## src/rtl/jtag_pkg.sv

```systemverilog
// Shared TAP definitions: state encoding, DR selection codes, default opcodes and
// the 1149.1 next-state function used by both the RTL and the formal harness.
package jtag_pkg;

    typedef enum logic [3:0] {
        EXIT2_DR   = 4'h0,
        EXIT1_DR   = 4'h1,
        SHIFT_DR   = 4'h2,
        PAUSE_DR   = 4'h3,
        SELECT_IR  = 4'h4,
        UPDATE_DR  = 4'h5,
        CAPTURE_DR = 4'h6,
        SELECT_DR  = 4'h7,
        EXIT2_IR   = 4'h8,
        EXIT1_IR   = 4'h9,
        SHIFT_IR   = 4'hA,
        PAUSE_IR   = 4'hB,
        RUN_IDLE   = 4'hC,
        UPDATE_IR  = 4'hD,
        CAPTURE_IR = 4'hE,
        TEST_RESET = 4'hF
    } tap_state_t;

    typedef enum logic [1:0] {
        DR_BYPASS = 2'd0,
        DR_IDCODE = 2'd1,
        DR_USER   = 2'd2
    } dr_sel_t;

    localparam int          DEFAULT_IR_WIDTH   = 4;
    localparam int          DEFAULT_USER_WIDTH = 8;
    localparam int          DEFAULT_OP_IDCODE  = 1;
    localparam int          DEFAULT_OP_USER    = 2;
    localparam int          IDCODE_WIDTH       = 32;
    localparam logic [31:0] DEFAULT_IDCODE     = 32'h0000_FAF1;

    function automatic tap_state_t next_state(input tap_state_t state, input logic tms);
        tap_state_t nxt;
        case (state)
            TEST_RESET: nxt = tms ? TEST_RESET : RUN_IDLE;
            RUN_IDLE:   nxt = tms ? SELECT_DR  : RUN_IDLE;
            SELECT_DR:  nxt = tms ? SELECT_IR  : CAPTURE_DR;
            CAPTURE_DR: nxt = tms ? EXIT1_DR   : SHIFT_DR;
            SHIFT_DR:   nxt = tms ? EXIT1_DR   : SHIFT_DR;
            EXIT1_DR:   nxt = tms ? UPDATE_DR  : PAUSE_DR;
            PAUSE_DR:   nxt = tms ? EXIT2_DR   : PAUSE_DR;
            EXIT2_DR:   nxt = tms ? UPDATE_DR  : SHIFT_DR;
            UPDATE_DR:  nxt = tms ? SELECT_DR  : RUN_IDLE;
            SELECT_IR:  nxt = tms ? TEST_RESET : CAPTURE_IR;
            CAPTURE_IR: nxt = tms ? EXIT1_IR   : SHIFT_IR;
            SHIFT_IR:   nxt = tms ? EXIT1_IR   : SHIFT_IR;
            EXIT1_IR:   nxt = tms ? UPDATE_IR  : PAUSE_IR;
            PAUSE_IR:   nxt = tms ? EXIT2_IR   : PAUSE_IR;
            EXIT2_IR:   nxt = tms ? UPDATE_IR  : SHIFT_IR;
            UPDATE_IR:  nxt = tms ? SELECT_DR  : RUN_IDLE;
            default:    nxt = TEST_RESET;
        endcase
        return nxt;
    endfunction

endpackage

```

## src/rtl/jtag_tap_fsm.sv

```systemverilog
// TAP state machine: state register plus one-hot decodes of the states whose
// actions the controller performs on the edge that leaves them.
//
//   state       | meaning
//   ------------+----------------------------------------------
//   TEST_RESET  | test logic reset, IR forced to IDCODE
//   RUN_IDLE    | idle between scans
//   SELECT_DR   | branch point: DR scan or on to SELECT_IR
//   CAPTURE_DR  | parallel load of the selected DR
//   SHIFT_DR    | selected DR shifts tdi -> tdo
//   EXIT1_DR    | leave shift, go to pause or update
//   PAUSE_DR    | hold DR contents mid-scan
//   EXIT2_DR    | resume shifting or go to update
//   UPDATE_DR   | latch DR into its parallel output
//   SELECT_IR   | branch point: IR scan or back to reset
//   CAPTURE_IR  | load 2'b01 pattern into IR shift register
//   SHIFT_IR    | IR shift register shifts tdi -> tdo
//   EXIT1_IR    | leave shift, go to pause or update
//   PAUSE_IR    | hold IR shift contents mid-scan
//   EXIT2_IR    | resume shifting or go to update
//   UPDATE_IR   | IR shift register becomes the instruction
module jtag_tap_fsm
    import jtag_pkg::*;
(
    input  logic       tck,
    input  logic       trst,
    input  logic       tms,
    output logic [3:0] state,
    output logic       is_capture_dr,
    output logic       is_shift_dr,
    output logic       is_update_dr,
    output logic       is_capture_ir,
    output logic       is_shift_ir,
    output logic       is_update_ir,
    output logic       is_tlr
);

    tap_state_t state_q;
    tap_state_t state_d;

    always_ff @(posedge tck or posedge trst) begin
        if (trst) begin
            state_q <= TEST_RESET;
        end else begin
            state_q <= state_d;
        end
    end

    always_comb begin
        state_d       = next_state(state_q, tms);
        is_capture_dr = 1'b0;
        is_shift_dr   = 1'b0;
        is_update_dr  = 1'b0;
        is_capture_ir = 1'b0;
        is_shift_ir   = 1'b0;
        is_update_ir  = 1'b0;
        is_tlr        = 1'b0;
        case (state_q)
            CAPTURE_DR: is_capture_dr = 1'b1;
            SHIFT_DR:   is_shift_dr   = 1'b1;
            UPDATE_DR:  is_update_dr  = 1'b1;
            CAPTURE_IR: is_capture_ir = 1'b1;
            SHIFT_IR:   is_shift_ir   = 1'b1;
            UPDATE_IR:  is_update_ir  = 1'b1;
            TEST_RESET: is_tlr        = 1'b1;
            default:    ;
        endcase
    end

    assign state = state_q;

endmodule

```

## src/rtl/jtag_tap_ctrl.sv

```systemverilog
// TAP controller top: instruction register, IDCODE/BYPASS/USER data registers,
// the TDO mux and the USER capture/update port toward on-chip debug logic.
module jtag_tap_ctrl
    import jtag_pkg::*;
#(
    parameter int                    IR_WIDTH     = DEFAULT_IR_WIDTH,
    parameter logic [31:0]           IDCODE_VALUE = DEFAULT_IDCODE,
    parameter int                    USER_WIDTH   = DEFAULT_USER_WIDTH,
    parameter logic [IR_WIDTH-1:0]   OP_IDCODE    = IR_WIDTH'(DEFAULT_OP_IDCODE),
    parameter logic [IR_WIDTH-1:0]   OP_USER      = IR_WIDTH'(DEFAULT_OP_USER)
) (
    input  logic                  tck,
    input  logic                  trst,
    input  logic                  tms,
    input  logic                  tdi,
    output logic                  tdo,
    output logic                  tdo_en,
    output logic                  in_reset,
    output logic [3:0]            tap_state,
    output logic [IR_WIDTH-1:0]   ir_value,
    input  logic [USER_WIDTH-1:0] user_capture_data,
    output logic [USER_WIDTH-1:0] user_update_data,
    output logic                  user_update
);

    localparam logic [IR_WIDTH-1:0] IR_CAPTURE = IR_WIDTH'(1);

    logic is_capture_dr;
    logic is_shift_dr;
    logic is_update_dr;
    logic is_capture_ir;
    logic is_shift_ir;
    logic is_update_ir;
    logic is_tlr;

    jtag_tap_fsm u_fsm (
        .tck           (tck),
        .trst          (trst),
        .tms           (tms),
        .state         (tap_state),
        .is_capture_dr (is_capture_dr),
        .is_shift_dr   (is_shift_dr),
        .is_update_dr  (is_update_dr),
        .is_capture_ir (is_capture_ir),
        .is_shift_ir   (is_shift_ir),
        .is_update_ir  (is_update_ir),
        .is_tlr        (is_tlr)
    );

    logic [IR_WIDTH-1:0]     ir_sr;
    logic [IR_WIDTH-1:0]     ir_q;
    logic [IDCODE_WIDTH-1:0] idcode_sr;
    logic [USER_WIDTH-1:0]   user_sr;
    logic [USER_WIDTH-1:0]   user_sr_shifted;
    logic                    bypass_sr;
    dr_sel_t                 dr_sel;

    // Instruction register: shift stage plus the live instruction.
    always_ff @(posedge tck or posedge trst) begin
        if (trst) begin
            ir_sr <= '0;
            ir_q  <= OP_IDCODE;
        end else begin
            if (is_capture_ir) begin
                ir_sr <= IR_CAPTURE;
            end else if (is_shift_ir) begin
                ir_sr <= {tdi, ir_sr[IR_WIDTH-1:1]};
            end
            if (is_tlr) begin
                ir_q <= OP_IDCODE;
            end else if (is_update_ir) begin
                ir_q <= ir_sr;
            end
        end
    end

    // An all-ones OP_USER would collide with the mandatory BYPASS opcode; BYPASS wins.
    always_comb begin
        dr_sel = DR_BYPASS;
        if (ir_q == OP_IDCODE) begin
            dr_sel = DR_IDCODE;
        end else if ((ir_q == OP_USER) && (ir_q != '1)) begin
            dr_sel = DR_USER;
        end
    end

    // Written as a loop so a 1-bit USER register needs no special case.
    always_comb begin
        user_sr_shifted = '0;
        for (int i = 0; i < USER_WIDTH - 1; i++) begin
            user_sr_shifted[i] = user_sr[i+1];
        end
        user_sr_shifted[USER_WIDTH-1] = tdi;
    end

    always_ff @(posedge tck or posedge trst) begin
        if (trst) begin
            idcode_sr <= '0;
            user_sr   <= '0;
            bypass_sr <= 1'b0;
        end else if (is_capture_dr) begin
            case (dr_sel)
                DR_IDCODE: idcode_sr <= IDCODE_VALUE;
                DR_USER:   user_sr   <= user_capture_data;
                default:   bypass_sr <= 1'b0;
            endcase
        end else if (is_shift_dr) begin
            case (dr_sel)
                DR_IDCODE: idcode_sr <= {tdi, idcode_sr[IDCODE_WIDTH-1:1]};
                DR_USER:   user_sr   <= user_sr_shifted;
                default:   bypass_sr <= tdi;
            endcase
        end
    end

    always_ff @(posedge tck or posedge trst) begin
        if (trst) begin
            user_update_data <= '0;
            user_update      <= 1'b0;
        end else begin
            user_update <= 1'b0;
            if (is_update_dr && (dr_sel == DR_USER)) begin
                user_update_data <= user_sr;
                user_update      <= 1'b1;
            end
        end
    end

    always_comb begin
        tdo = 1'b0;
        if (is_shift_ir) begin
            tdo = ir_sr[0];
        end else if (is_shift_dr) begin
            case (dr_sel)
                DR_IDCODE: tdo = idcode_sr[0];
                DR_USER:   tdo = user_sr[0];
                default:   tdo = bypass_sr;
            endcase
        end
    end

    assign tdo_en   = is_shift_dr | is_shift_ir;
    assign in_reset = is_tlr;
    assign ir_value = ir_q;

endmodule

```

## config.mk

```make
export PLATFORM = ihp-sg13g2
export DESIGN_NAME = jtag_tap_ctrl
export DESIGN_NICKNAME = d
export VERILOG_FILES = /design/src/rtl/jtag_pkg.sv /design/src/rtl/jtag_tap_fsm.sv /design/src/rtl/jtag_tap_ctrl.sv
export SDC_FILE = /design/constraint.sdc
export NUM_CORES = 1
export LEC_CHECK = 0
export ABC_AREA = 1
export BUFFER_PORTS_ARGS = -buffer_cell sg13g2_buf_2
export CAP_MARGIN = 20
export CELL_PAD_IN_SITES_DETAIL_PLACEMENT = 0
export CELL_PAD_IN_SITES_GLOBAL_PLACEMENT = 1
export CORE_MARGIN = 20
export CORE_UTILIZATION = 40
export DETAILED_ROUTE_END_ITERATION = 8
export HOLD_SLACK_MARGIN = 0.15
export PLACE_DENSITY = 0.82
export SLEW_MARGIN = 40
export SYNTH_ARGS = -nofsm -noshare
export SYNTH_HDL_FRONTEND = slang
export SYNTH_SLANG_ARGS = --single-unit
export TNS_END_PERCENT = 10
```

## constraint.sdc

```tcl
create_clock -name tck -period 1.85 [get_ports tck]
set_input_delay 0.185 -clock tck [delete_from_list [all_inputs] [get_ports tck]]
set_output_delay 0.185 -clock tck [all_outputs]
set_load 0.02 [all_outputs]
```

## ihp-sg13g2_excerpts/config.mk

```make
# Some lines of ihp-sg13g2/config.mk
# A value set with ?= is a default, which the design's own settings replace.
export DONT_USE_CELLS += \
sg13g2_lgcp_1 \
sg13g2_sighold \
sg13g2_slgcp_1 \
sg13g2_dfrbp_2
export IO_PLACER_V ?= Metal2
export IO_PLACER_H ?= Metal3
export CORE_MARGIN ?= 17.5
export PLACE_DENSITY ?= 0.65
export MIN_ROUTING_LAYER    ?= Metal2
export MAX_ROUTING_LAYER    ?= Metal5
```

## ihp-sg13g2_excerpts/tech.lef

```lef
# Some lines of ihp-sg13g2/lef/sg13g2_tech.lef
LAYER Metal2
  TYPE ROUTING ;
  DIRECTION VERTICAL ;
  PITCH 0.48 ;
  WIDTH 0.20 ;
END Metal2
LAYER Metal3
  TYPE ROUTING ;
  DIRECTION HORIZONTAL ;
  PITCH 0.42 ;
  WIDTH 0.20 ;
END Metal3
LAYER Metal4
  TYPE ROUTING ;
  DIRECTION VERTICAL ;
  PITCH 0.48 ;
  WIDTH 0.20 ;
END Metal4
LAYER Metal5
  TYPE ROUTING ;
  DIRECTION HORIZONTAL ;
  PITCH 0.42 ;
  WIDTH 0.20 ;
END Metal5
# Some lines of ihp-sg13g2/lef/sg13g2_stdcell.lef
SITE CoreSite
  CLASS CORE ;
  SIZE 0.48 BY 3.78 ;
END CoreSite
```

## ihp-sg13g2_excerpts/setRC.tcl

```tcl
# Some lines of ihp-sg13g2/setRC.tcl
# Resistance in kohm and capacitance in pF, per um of wire. Final timing uses extracted values instead.
set_layer_rc -layer Metal2 -resistance 2.53519E-03 -capacitance 1.69121E-04
set_layer_rc -layer Metal3 -resistance 1.54329E-03 -capacitance 1.82832E-04
set_layer_rc -layer Metal4 -resistance 6.31424E-04 -capacitance 1.66454E-04
set_layer_rc -layer Metal5 -resistance 6.84051E-04 -capacitance 8.57431E-05
set_wire_rc -signal -resistance 2.07259E-03 -capacitance 1.73072E-04
set_wire_rc -clock -resistance 2.48603E-03 -capacitance 1.44812E-04
```

## ihp-sg13g2_excerpts/cells.lib

```liberty
/* Excerpt of the cell library that the flow read, with its values unchanged. Cells: for some kinds
   of gate, the type with the most total area after synthesis of the first run. It also covers part
   of the worst setup path after layout of the first run. Some of that path's arcs have their delay
   table, with only the index points near the path's slews and loads. Of an arc's conditions, only
   those that set its delay on the path are kept. Everything else is left out. */
/* ihp-sg13g2/lib/sg13g2_stdcell_typ_1p20V_25C.lib */
library (sg13g2_stdcell_typ_1p20V_25C) {
  delay_model : table_lookup;
  capacitive_load_unit (1,pf);
  leakage_power_unit : "1pW";
  time_unit : "1ns";
  voltage_unit : "1V";
  nom_temperature : 25;
  nom_voltage : 1.2;
  operating_conditions (sg13g2_stdcell_typ_1p20V_25C) {
    process : 1;
    temperature : 25;
    voltage : 1.2;
  }
  lu_table_template (TIMING_DELAY_7x7ds1) {
    variable_1 : input_net_transition;
    variable_2 : total_output_net_capacitance;
  }
  cell (sg13g2_a21oi_1) {
    area : 9.072;
    pin (Y) {
      direction : "output";
      function : "!((A1*A2)+B1)";
      max_capacitance : 0.3;
      timing () {
        related_pin : "B1";
        timing_sense : negative_unate;
        timing_type : combinational;
        when : "(A1 * !A2)";
        cell_rise (TIMING_DELAY_7x7ds1) {
          index_1 ("0.0186, 0.0966");
          index_2 ("0.001, 0.0234, 0.039");
          values ( \
            "0.0442518, 0.177882, 0.26846", \
            "0.0714742, 0.213119, 0.303945" \
          );
        }
      }
    }
    pin (A1) {
      direction : "input";
      capacitance : 0.00301392;
      rise_capacitance : 0.00298592;
      fall_capacitance : 0.00304192;
    }
    pin (A2) {
      direction : "input";
      capacitance : 0.00304949;
      rise_capacitance : 0.00309582;
      fall_capacitance : 0.00300316;
    }
    pin (B1) {
      direction : "input";
      capacitance : 0.00287829;
      rise_capacitance : 0.0029488;
      fall_capacitance : 0.00280779;
    }
  }
  cell (sg13g2_buf_1) {
    area : 7.2576;
    pin (X) {
      direction : "output";
      function : "A";
      max_capacitance : 0.3;
      timing () {
        related_pin : "A";
        timing_sense : positive_unate;
        timing_type : combinational;
        cell_fall (TIMING_DELAY_7x7ds1) {
          index_1 ("0.0186, 0.0966, 0.174");
          index_2 ("0.001, 0.0234, 0.039");
          values ( \
            "0.0526983, 0.107891, 0.142774", \
            "0.0854813, 0.142136, 0.177085", \
            "0.105421, 0.163464, 0.198522" \
          );
        }
      }
    }
    pin (A) {
      direction : "input";
      capacitance : 0.00226339;
      rise_capacitance : 0.00229273;
      fall_capacitance : 0.00223405;
    }
  }
  cell (sg13g2_dfrbpq_1) {
    area : 48.9888;
    cell_leakage_power : 510.516;
    pin (Q) {
      direction : "output";
      function : "IQ";
      max_capacitance : 0.3;
      timing () {
        related_pin : "CLK";
        timing_sense : non_unate;
        timing_type : rising_edge;
        cell_fall (TIMING_DELAY_7x7ds1) {
          index_1 ("0.0186, 0.0966");
          index_2 ("0.001, 0.0234, 0.039");
          values ( \
            "0.154285, 0.209118, 0.243731", \
            "0.191894, 0.246853, 0.281603" \
          );
        }
      }
    }
    pin (CLK) {
      direction : "input";
      capacitance : 0.00276968;
      rise_capacitance : 0.00296935;
      fall_capacitance : 0.00253673;
    }
    pin (D) {
      direction : "input";
      capacitance : 0.00141962;
      rise_capacitance : 0.00140953;
      fall_capacitance : 0.00142972;
    }
    pin (RESET_B) {
      direction : "input";
      capacitance : 0.00508666;
      rise_capacitance : 0.00509659;
      fall_capacitance : 0.00507838;
    }
    ff (IQ,IQN) {
      clear : "RESET_B'";
      clocked_on : "CLK";
      next_state : "D";
    }
  }
  cell (sg13g2_inv_1) {
    area : 5.4432;
    pin (Y) {
      direction : "output";
      function : "!(A)";
      max_capacitance : 0.3;
      timing () {
        related_pin : "A";
        timing_sense : negative_unate;
        timing_type : combinational;
        cell_fall (TIMING_DELAY_7x7ds1) {
          index_1 ("0.0966, 0.174");
          index_2 ("0.001, 0.0234");
          values ( \
            "0.0396842, 0.11785", \
            "0.0504068, 0.151895" \
          );
        }
      }
    }
    pin (A) {
      direction : "input";
      capacitance : 0.00286745;
      rise_capacitance : 0.0029192;
      fall_capacitance : 0.00281571;
    }
  }
  cell (sg13g2_nand3_1) {
    area : 9.072;
    cell_leakage_power : 87.1848;
    pin (Y) {
      direction : "output";
      function : "!(A*B*C)";
      max_capacitance : 0.3;
    }
    pin (A) {
      direction : "input";
      capacitance : 0.00287977;
      rise_capacitance : 0.00291574;
      fall_capacitance : 0.0028438;
    }
    pin (B) {
      direction : "input";
      capacitance : 0.00300949;
      rise_capacitance : 0.00311491;
      fall_capacitance : 0.00290407;
    }
    pin (C) {
      direction : "input";
      capacitance : 0.00297917;
      rise_capacitance : 0.00310025;
      fall_capacitance : 0.00285809;
    }
  }
  cell (sg13g2_nor2_1) {
    area : 7.2576;
    cell_leakage_power : 82.9235;
    pin (Y) {
      direction : "output";
      function : "!(A+B)";
      max_capacitance : 0.3;
      timing () {
        related_pin : "A";
        timing_sense : negative_unate;
        timing_type : combinational;
        cell_rise (TIMING_DELAY_7x7ds1) {
          index_1 ("0.0186, 0.0966");
          index_2 ("0.001, 0.0234, 0.039");
          values ( \
            "0.0419479, 0.172917, 0.262696", \
            "0.0656106, 0.20404, 0.294121" \
          );
        }
      }
    }
    pin (A) {
      direction : "input";
      capacitance : 0.00304068;
      rise_capacitance : 0.00301218;
      fall_capacitance : 0.00306918;
    }
    pin (B) {
      direction : "input";
      capacitance : 0.00291906;
      rise_capacitance : 0.00299277;
      fall_capacitance : 0.00284534;
    }
  }
  cell (sg13g2_o21ai_1) {
    area : 9.072;
    cell_leakage_power : 126.64;
    pin (Y) {
      direction : "output";
      function : "!((A1+A2)*B1)";
      max_capacitance : 0.3;
    }
    pin (A1) {
      direction : "input";
      capacitance : 0.00337155;
      rise_capacitance : 0.00346418;
      fall_capacitance : 0.00327892;
    }
    pin (A2) {
      direction : "input";
      capacitance : 0.0033406;
      rise_capacitance : 0.00352754;
      fall_capacitance : 0.00315366;
    }
    pin (B1) {
      direction : "input";
      capacitance : 0.00320963;
      rise_capacitance : 0.00329962;
      fall_capacitance : 0.00311964;
    }
  }
}
```

Yosys cells after proc, flatten, opt, wreduce, memory -nomap -nowiden

Index checks and enable logic that the tools add are counted.

Bits in read-only memories: 0
Bits in latches: 0
Memory bits (writable): 0
Word-level logic and storage cells: 86
Input bits: 12
Memories: 0
Register bits: 62

Reductions and logical operators: 13
Bitwise logic cells: 1
Eq/ne operators: 22
Divide/modulo/power cells: 0
Muxes and demuxes: 42
$mul: 0
Order comparisons: 0
Shift operators: 0
$add $sub $neg: 0

Operators with widths:

| cell               | count |
|---|---|
| $mux 32            | 4 |
| $pmux 4 s12        | 1 |
| $eq 4x4->1 const B | 8 |
| $mux 8             | 4 |
| $mux 4             | 5 |
| $eq 4x3->1 const B | 4 |
| $mux 2             | 8 |
| $mux 1             | 15 |
| $eq 4x2->1 const B | 3 |
| $mux 3             | 4 |
| $eq 4x1->1 const B | 2 |
| $reduce_bool 2->1  | 3 |
| $reduce_or 2->1    | 3 |
| $logic_not 4->1    | 1 |
| $ne 2x2->1 const B | 2 |
| $ne 4x4->1 const B | 1 |
| $reduce_and 2->1   | 2 |
| $reduce_and 3->1   | 1 |
| $reduce_or 3->1    | 1 |
| $eq 2x1->1 const B | 1 |
| $eq 2x2->1 const B | 1 |
| $logic_and 1x1->1  | 2 |
| $pmux 1 s2         | 1 |
| $or 1x1->1         | 1 |

Logic depth before layout (Yosys ltp)

Gate-level depths: netlist of the first run.

Depth in word-level cells: 9
Mapped depth: 9

By module

Synthesis of the first run repeated with hierarchy kept, for this count alone.

Cell total of the unflattened synthesis: 330
Area total of the unflattened synthesis: 5399.6 µm²

Modules (own cells, without submodules):

| module        | area an instance (µm²) | sequential area each (µm²) | cells an instance | instances |
|---|---|---|---|---|
| jtag_tap_ctrl | 4802.7                 | 2841.4                     | 277               | 1 |
| jtag_tap_fsm  | 596.9                  | 196.0                      | 53                | 1 |

Least setup slack after synthesis of the first run

Ideal clock, no wire load.

Path type: register to output
Start: register u_fsm.state_q[0], in the netlist u_fsm.state[0]
End: output tdo
Buffers on the path: 0
Arrival time: 0.931 ns
Setup slack: 0.734 ns
Required time: 1.665 ns
Stages on the path, launching flop included: 7
Path through: dfrbpq_1 inv_1 nor2_1 inv_1 nor2_1 o21ai_1 a21oi_1

Longest elaborated chain between the ends: 4
Elaborated cells between the ends (all ways): 6
Classes of those cells: 2 x eq/ne; 4 x mux

RTL lines:

| what                   | line                 | RTL |
|---|---|---|
| start, declared        | jtag_tap_fsm.sv:38   | `tap_state_t state_q;` |
| start signal, assigned | jtag_tap_fsm.sv:45   | `state_q <= state_d;` |
| $eq 4x2->1             | jtag_tap_fsm.sv:58   | `case (state_q)` |
| $mux 1                 | jtag_tap_fsm.sv:58   |  |
| $mux 1                 | jtag_tap_ctrl.sv:133 | `end else if (is_shift_dr) begin` |
| $mux 1 (*)             | jtag_tap_ctrl.sv:131 | `if (is_shift_ir) begin` |
| end, declared          | jtag_tap_ctrl.sv:16  | `output logic tdo,` |

Every way passes the cells marked *; elsewhere a longest branch is shown, timed or not.

Final worst setup path of the first run

Start: register u_fsm.state_q[1], in the netlist u_fsm.state[1]
End: output tdo

The elaborated chain is that of the path after synthesis.

Use of the excerpt's cells after synthesis of the first run

Cells by type:

| cell type                     | count | area of all instances (µm²) |
|---|---|---|
| dfrbpq_1                      | 62    | 3037.3 |
| o21ai_1                       | 44    | 399.2 |
| nand3_1                       | 34    | 308.4 |
| nor2_1                        | 39    | 283.0 |
| inv_1                         | 49    | 266.7 |
| a21oi_1                       | 22    | 199.6 |
| buf_1                         | 2     | 14.5 |
| types not in the excerpt (13) | 73    | 760.2 |
| all cells                     | 325   | 5269.0 |

Slew, load and delay along the final worst setup path of the first run

Extracted parasitics: loads include the wires, and delays are computed at the effective capacitance, not at the whole load.

Path type: register to output
Clock arrival at the launching flip-flop: 0.3292 ns

Arc by arc:

| cell type | arc    | edges      | input wire delay (ns) | input slew (ns) | load (pF) | cell delay (ns) | output arrival (ns) |
|---|---|---|---|---|---|---|---|
| dfrbpq_1  | CLK->Q | rise->fall | 0.0000                | 0.0324          | 0.0248    | 0.2187          | 0.5480 |
| buf_1     | A->X   | fall->fall | 0.0002                | 0.0818          | 0.0227    | 0.1337          | 0.6818 |
| nor2_1    | A->Y   | fall->rise | 0.0002                | 0.0782          | 0.0140    | 0.1390          | 0.8210 |
| inv_1     | A->Y   | rise->fall | 0.0001                | 0.1328          | 0.0093    | 0.0776          | 0.8986 |
| nor2_1    | B->Y   | fall->rise | 0.0000                | 0.0547          | 0.0114    | 0.1099          | 1.0086 |
| o21ai_1   | B1->Y  | rise->fall | 0.0001                | 0.1129          | 0.0062    | 0.0812          | 1.0899 |
| a21oi_1   | B1->Y  | fall->rise | 0.0001                | 0.0673          | 0.0051    | 0.0863          | 1.1763 |
| buf_2     | A->X   | rise->rise | 0.0001                | 0.0738          | 0.0237    | 0.1174          | 1.2937 |

Arrival time: 1.2942 ns
Required time: 1.6650 ns
Setup slack: 0.3708 ns

==> flow_summary.yaml, run 1 <==
outcome:
  status: "finished, violations left"
  violations: "fanout limit"
place:
  place_inst: 374
  gp_congestion: 0.4780
  portBuffers: 31
  pre_cts_slack_ns: 0.5796
  hpwl_um: 6066
floorplanning:
  initial_core_util_pct: 42.07
  die-area_sq_mm: 0.02395
  taps: 0
  die_height_um: 154.8
  pin_count: 32
  rows: 29
  core_sq_mm: 0.01252
  die-width_um: 154.8
setup_path:
  end_kind: "output port"
  cp-start-kind: "flip-flop"
  cp.required_ns: 1.66
  crit_arrival_ns: 1.29
  crit_path_max_fanout: 6
  crit_type: "flip-flop to output port"
yosys:
  synth_commonest_cells: "dfrbpq_1 (62), inv_1 (49), o21ai_1 (44)"
  ys.flop_type: "dfrbpq_1"
  synth_fp_nets: 337
  yosysTopAreaCell: "dfrbpq_1"
  synth_cell_type_count: 20
  synth.area.top_cells: "dfrbpq_1 (58%), o21ai_1 (7.6%), nand3_1 (5.9%), nand2_1 (5.4%), nor2_1 (5.4%)"
  synth_seq_cells: 62
  yosysSeqAreaShare_pct: 57.64
  netlist_area_sq_mm: 0.005269
  yosys_warnings: 1
  syn_inst: 325
  avgSynthCellArea_sq_um: 16.21
  synth_most_common_cell: "dfrbpq_1"
  yosysTopAreaCellShare_pct: 57.64
grt:
  grt_pass1_wl_um: 13470
  grt_max_degree: 17
  metal4_usage_pct: 0
  antenna_found_initial: 0
  grt_overflow: 0
  gr-usage-metal2_pct: 12.93
  grt_usage_pct: 5.046
  grt_pass1_vias: 2313
  grt_util_metal3_pct: 7.862
  grt_busiest_layer: "Metal2"
pwr:
  ir_drop_mv: 7.924
  cellPowerDensity_mw_per_mm2: 734.2
  p_leak_nw: 438.3
run:
  cap_violations: 0
timing:
  hold_violations: 0
  rsz0062_at_grt: "no"
  relSlewSlack_pct: 90.06
  tns_ns: 0
  fin_crit_sh_pct: 79.96
  fmax_mhz: 676.0
  clock_skew_ns: 0.003415
  worst_pin_slew_ns: 0.2493
  drv_slew: 0
  fanout_violations: 1
  period_minus_slack_ns: 1.479
  setup_ws_ns: 0.3708
  setup-violations-final: 0
cts:
  clockBufferDepth: 2
  cts_tree: "built"
  numCtsBuffers: 17
  clk_pin_slew_ns: 0.03
  clock-root-buffer: "buf_4"
  clk_latency_ns: 0.33
  h-tree-depth: 4
  cts.sinks: 62
route:
  dr.pass1.iters: 4
  drc_errors: 0
  vias_per_cell: 5.561
  postRouteAntennaNets: 0
  routed_wirelength_um: 8253
  avgRoutedWirePerCell_um: 20.48
  vias: 2241
  dr.first_iter.drc_count: 101
finish:
  antenna_cells: 0
  final_layout_size_suffix_gt1_share_pct: 15.63
  nets: 415
  syn2layout_area_growth_pct: 15.46
  instances_no_fill: 403
hold_path:
  hold_path_class: "input pin to asynchronous set/reset pin"
-- sequential cells by signal, summed over array words and instances (netlist names) --
name              cells
bypass_sr             1
idcode_sr            32
ir_sr                 4
ir_value              4
u_fsm.state           4
user_sr               8
user_update           1
user_update_data      8
-- power by group --
| part | switching, mW | internal (mW) |
|---|---|---|
| Clock | 0.371 | 0.653 |
| Combinational | 0.589 | 0.338 |
| Sequential | 0.169 | 2.35 |
-- worst paths after layout --
check / startpoint / endpoint / slack, ns / cells past startpoint
max in group asynchronous: trst / idcode_sr[8] / 1.16 / 4
setup / recovery: u_fsm.state[1] / tdo / 0.37 / 7
hold reg to reg: user_update_data[6] / user_update_data[6] / 0.28 / 2
hold / removal: trst / user_sr[5] / 0.19 / 2
setup reg to reg: u_fsm.state[1] / idcode_sr[12] / 0.57 / 9
min in group tck: user_update_data[6] / user_update_data[6] / 0.28 / 2
-- what timing repair did --
action                                  4_1_cts  5_1_grt
endpoints found under the hold margin        13        0
endpoints found under the setup margin        0        0
gates resized for setup                       0        0
hold buffers                                 10        0
setup buffers                                 0        0
-- worst max-delay path, stage by stage (launching register included) --
cell,delay (ns)
dfrbpq_1,0.22
buf_1,0.13
nor2_1,0.14
inv_1,0.08
nor2_1,0.11
o21ai_1,0.08
a21oi_1,0.09
buf_2,0.12
-- through the flow --
step           cell area (sq um)  util (%)  hold slack, ns  power (mW)
3_5_place_dp                5518     44.06          0.2803       3.454
5_1_grt                     6084     48.58          0.1891       4.704
2_1_floorplan               5269         -          0.2662       3.240
6_report                    6084     48.58          0.1865       4.467
3_3_place_gp                5518     44.06          0.2765       3.436
4_1_cts                     6084     48.58          0.1890       4.507
-- metal layers --
layer / part of all wire (%) / wire length [um]
Metal3: 44 / 3651
Metal5: 0.036 / 3
Metal2: 55 / 4513
Metal4: 1.0 / 85
-- cells by family (layout without fill, tap and decap cells) --
logic type	count (synthesis)	in the layout	synth area share [%]
buffers and inverters	68	146	10.88
AOI/OAI and AO/OA	68	68	11.85
DFF	62	62	57.64
and+or+nand+nor	127	127	19.63
-- placed cells by master (no fill, tap or decap), drive strengths merged --
master       count
dlygate4sd3     10
nor2            46
dfrbpq          62
a21oi           22
nand3           34
buf             81
o21ai           44
nor2b            1
a21o             2
nor3             2
nand2           41
nand2b           3
inv             55
-- area by class of cell --
class	count	area [sq um]
sequential	62	3037
timing repair buffer	74	685.8
fill	719	6439
clock buffer	17	391.9
clock inverter	2	10.89
multi-input combinational	195	1658
inverter	53	299.4
Power figures use the tool's default switching activity.
==> inputs of run 2 (changes only) <==
==> constraint.sdc (replaced) <==
create_clock -name tck -period 1.4 [get_ports tck]
set_input_delay 0.14 -clock tck [delete_from_list [all_inputs] [get_ports tck]]
set_output_delay 0.14 -clock tck [all_outputs]
set_load 0.02 [all_outputs]
==> flow_summary.yaml, run 2 (same netlist as run 1, synthesis figures left out) <==
timing:
  tns_ns: 0
  hold_violations: 0
  drv_slew: 0
  fmax_mhz: 776.7
  fanout_violations: 1
  period_minus_slack_ns: 1.288
  worst_pin_slew_ns: 0.2281
  fin_crit_sh_pct: 91.97
  clock_skew_ns: 0.005886
  setup_ws_ns: 0.1124
  setup-violations-final: 0
  relSlewSlack_pct: 90.90
grt:
  grt_pass1_wl_um: 13760
  grt_max_degree: 17
  grt_usage_pct: 5.146
  grt_pass1_vias: 2326
  grt_overflow: 0
  antenna_found_initial: 0
floorplanning:
  initial_core_util_pct: 42.07
  core_sq_mm: 0.01252
  rows: 29
  die-area_sq_mm: 0.02395
  die_height_um: 154.8
  pin_count: 32
  die-width_um: 154.8
  taps: 0
setup_path:
  crit_path_max_fanout: 6
  crit_arrival_ns: 1.15
  cp.required_ns: 1.26
  end_kind: "output port"
  crit_type: "flip-flop to output port"
  cp-start-kind: "flip-flop"
pwr:
  pwr-share-seq_pct: 56.1
  cellPowerDensity_mw_per_mm2: 968.7
  switching_share_pct: 25.30
  p_int_mw: 4.437
  power_switching_mw: 1.503
  p_leak_nw: 431.5
  ir_drop_mv: 9.028
  p_clk_share_pct: 22.6
  combPwrFrac_pct: 21.4
route:
  dr.pass1.iters: 4
  postRouteAntennaNets: 0
  vias_per_cell: 5.517
  wl_metal2_um: 4691
  vias: 2229
  metal4WireLength_um: 123
  drc_errors: 0
  routed_wirelength_um: 8484
  metal3_wirelength_um: 3661
  dr.first_iter.drc_count: 113
  avgRoutedWirePerCell_um: 21.00
finish:
  antenna_cells: 0
  final_cell_mix: "dfrbpq_1 (60), inv_1 (49), o21ai_1 (44)"
  reg.largest.list: "idcode_sr (32), user_sr (8), user_update_data (8)"
  nets: 416
  layout_commonest_cell: "dfrbpq_1"
  largest_reg_flops: 32
  final_layout_size_suffix_gt1_share_pct: 18.81
  top_register: "idcode_sr"
  syn2layout_area_growth_pct: 16.39
hold_path:
  hold_path_class: "flip-flop to flip-flop"
cts:
  cts.sinks: 62
  clk_latency_ns: 0.33
  h-tree-depth: 4
  postCtsSetupRepairBufs: 0
  clk_pin_slew_ns: 0.03
  cts_tree: "built"
  numCtsBuffers: 17
  clock-root-buffer: "buf_4"
  clockBufferDepth: 2
run:
  cap_violations: 0
outcome:
  status: "finished, violations left"
  violations: "fanout limit"
place:
  portBuffers: 31
  pre_cts_slack_ns: 0.1508
  hpwl_um: 6173
  gp_congestion: 0.4749
-- run 2: area by class of cell --
cell class / count / area (sq um)
Multi-Input combinational cell: 195 / 1666
Clock buffer: 17 / 391.9
Timing Repair Buffer: 75 / 720.3
Clock inverter: 2 / 10.89
Inverter: 53 / 303.0
Fill cell: 748 / 6390
Sequential cell: 62 / 3041
-- run 2: power by group through the flow --
stage	sequential (mW)	clock [mW]	combinational [mW]
after global placement	3.33	0	1.22
after floorplan	3.31	0	0.969
final	3.33	1.34	1.27
after CTS	3.33	1.37	1.28
after global routing	3.38	1.43	1.45
after detailed placement	3.35	0	1.24
-- run 2: worst max-delay path, stage by stage, from the launching register on --
cell,delay (ns)
dfrbpq_2,0.21
buf_2,0.11
nor2_2,0.09
inv_2,0.06
nor2_2,0.07
o21ai_1,0.06
a21oi_1,0.09
buf_2,0.12
-- run 2: layer usage --
| metal | GRT usage [%] | share of wire (%) |
|---|---|---|
| Metal2 | 12.72 | 55 |
| Metal3 | 8.375 | 43 |
| Metal4 | 0 | 1.4 |
| Metal5 | 0 | 0.083 |
-- run 2: final timing paths --
check / from / slack, ns / depth (start not counted) / end
hold / removal: user_update_data[0] / 0.29 / 2 / user_update_data[0]
min in group asynchronous: trst / 0.46 / 3 / idcode_sr[19]
setup / recovery: u_fsm.state[1] / 0.11 / 7 / tdo
hold reg to reg: user_update_data[0] / 0.29 / 2 / user_update_data[0]
setup reg to reg: u_fsm.state[3] / 0.14 / 8 / idcode_sr[11]
max in group asynchronous: trst / 0.51 / 5 / ir_value[0]
-- run 2: through the flow --
step / cells / area [sq um] / hold slack [ns] / utilization, % / power, mW
after floorplan: 325 / 5271 / 0.2544 / - / 4.278
after global placement: 374 / 5536 / 0.2746 / 44.20 / 4.553
after detailed placement: 374 / 5536 / 0.2802 / 44.20 / 4.592
after CTS: 404 / 6125 / 0.2896 / 48.91 / 5.976
after global routing: 404 / 6133 / 0.3006 / 48.97 / 6.254
final: 404 / 6133 / 0.2872 / 48.97 / 5.941
-- run 2: repair_timing --
action,CTS,global route
endpoints found under the hold margin,18,0
gates resized for setup,3,3
endpoints found under the setup margin,1,1
hold buffers,11,0
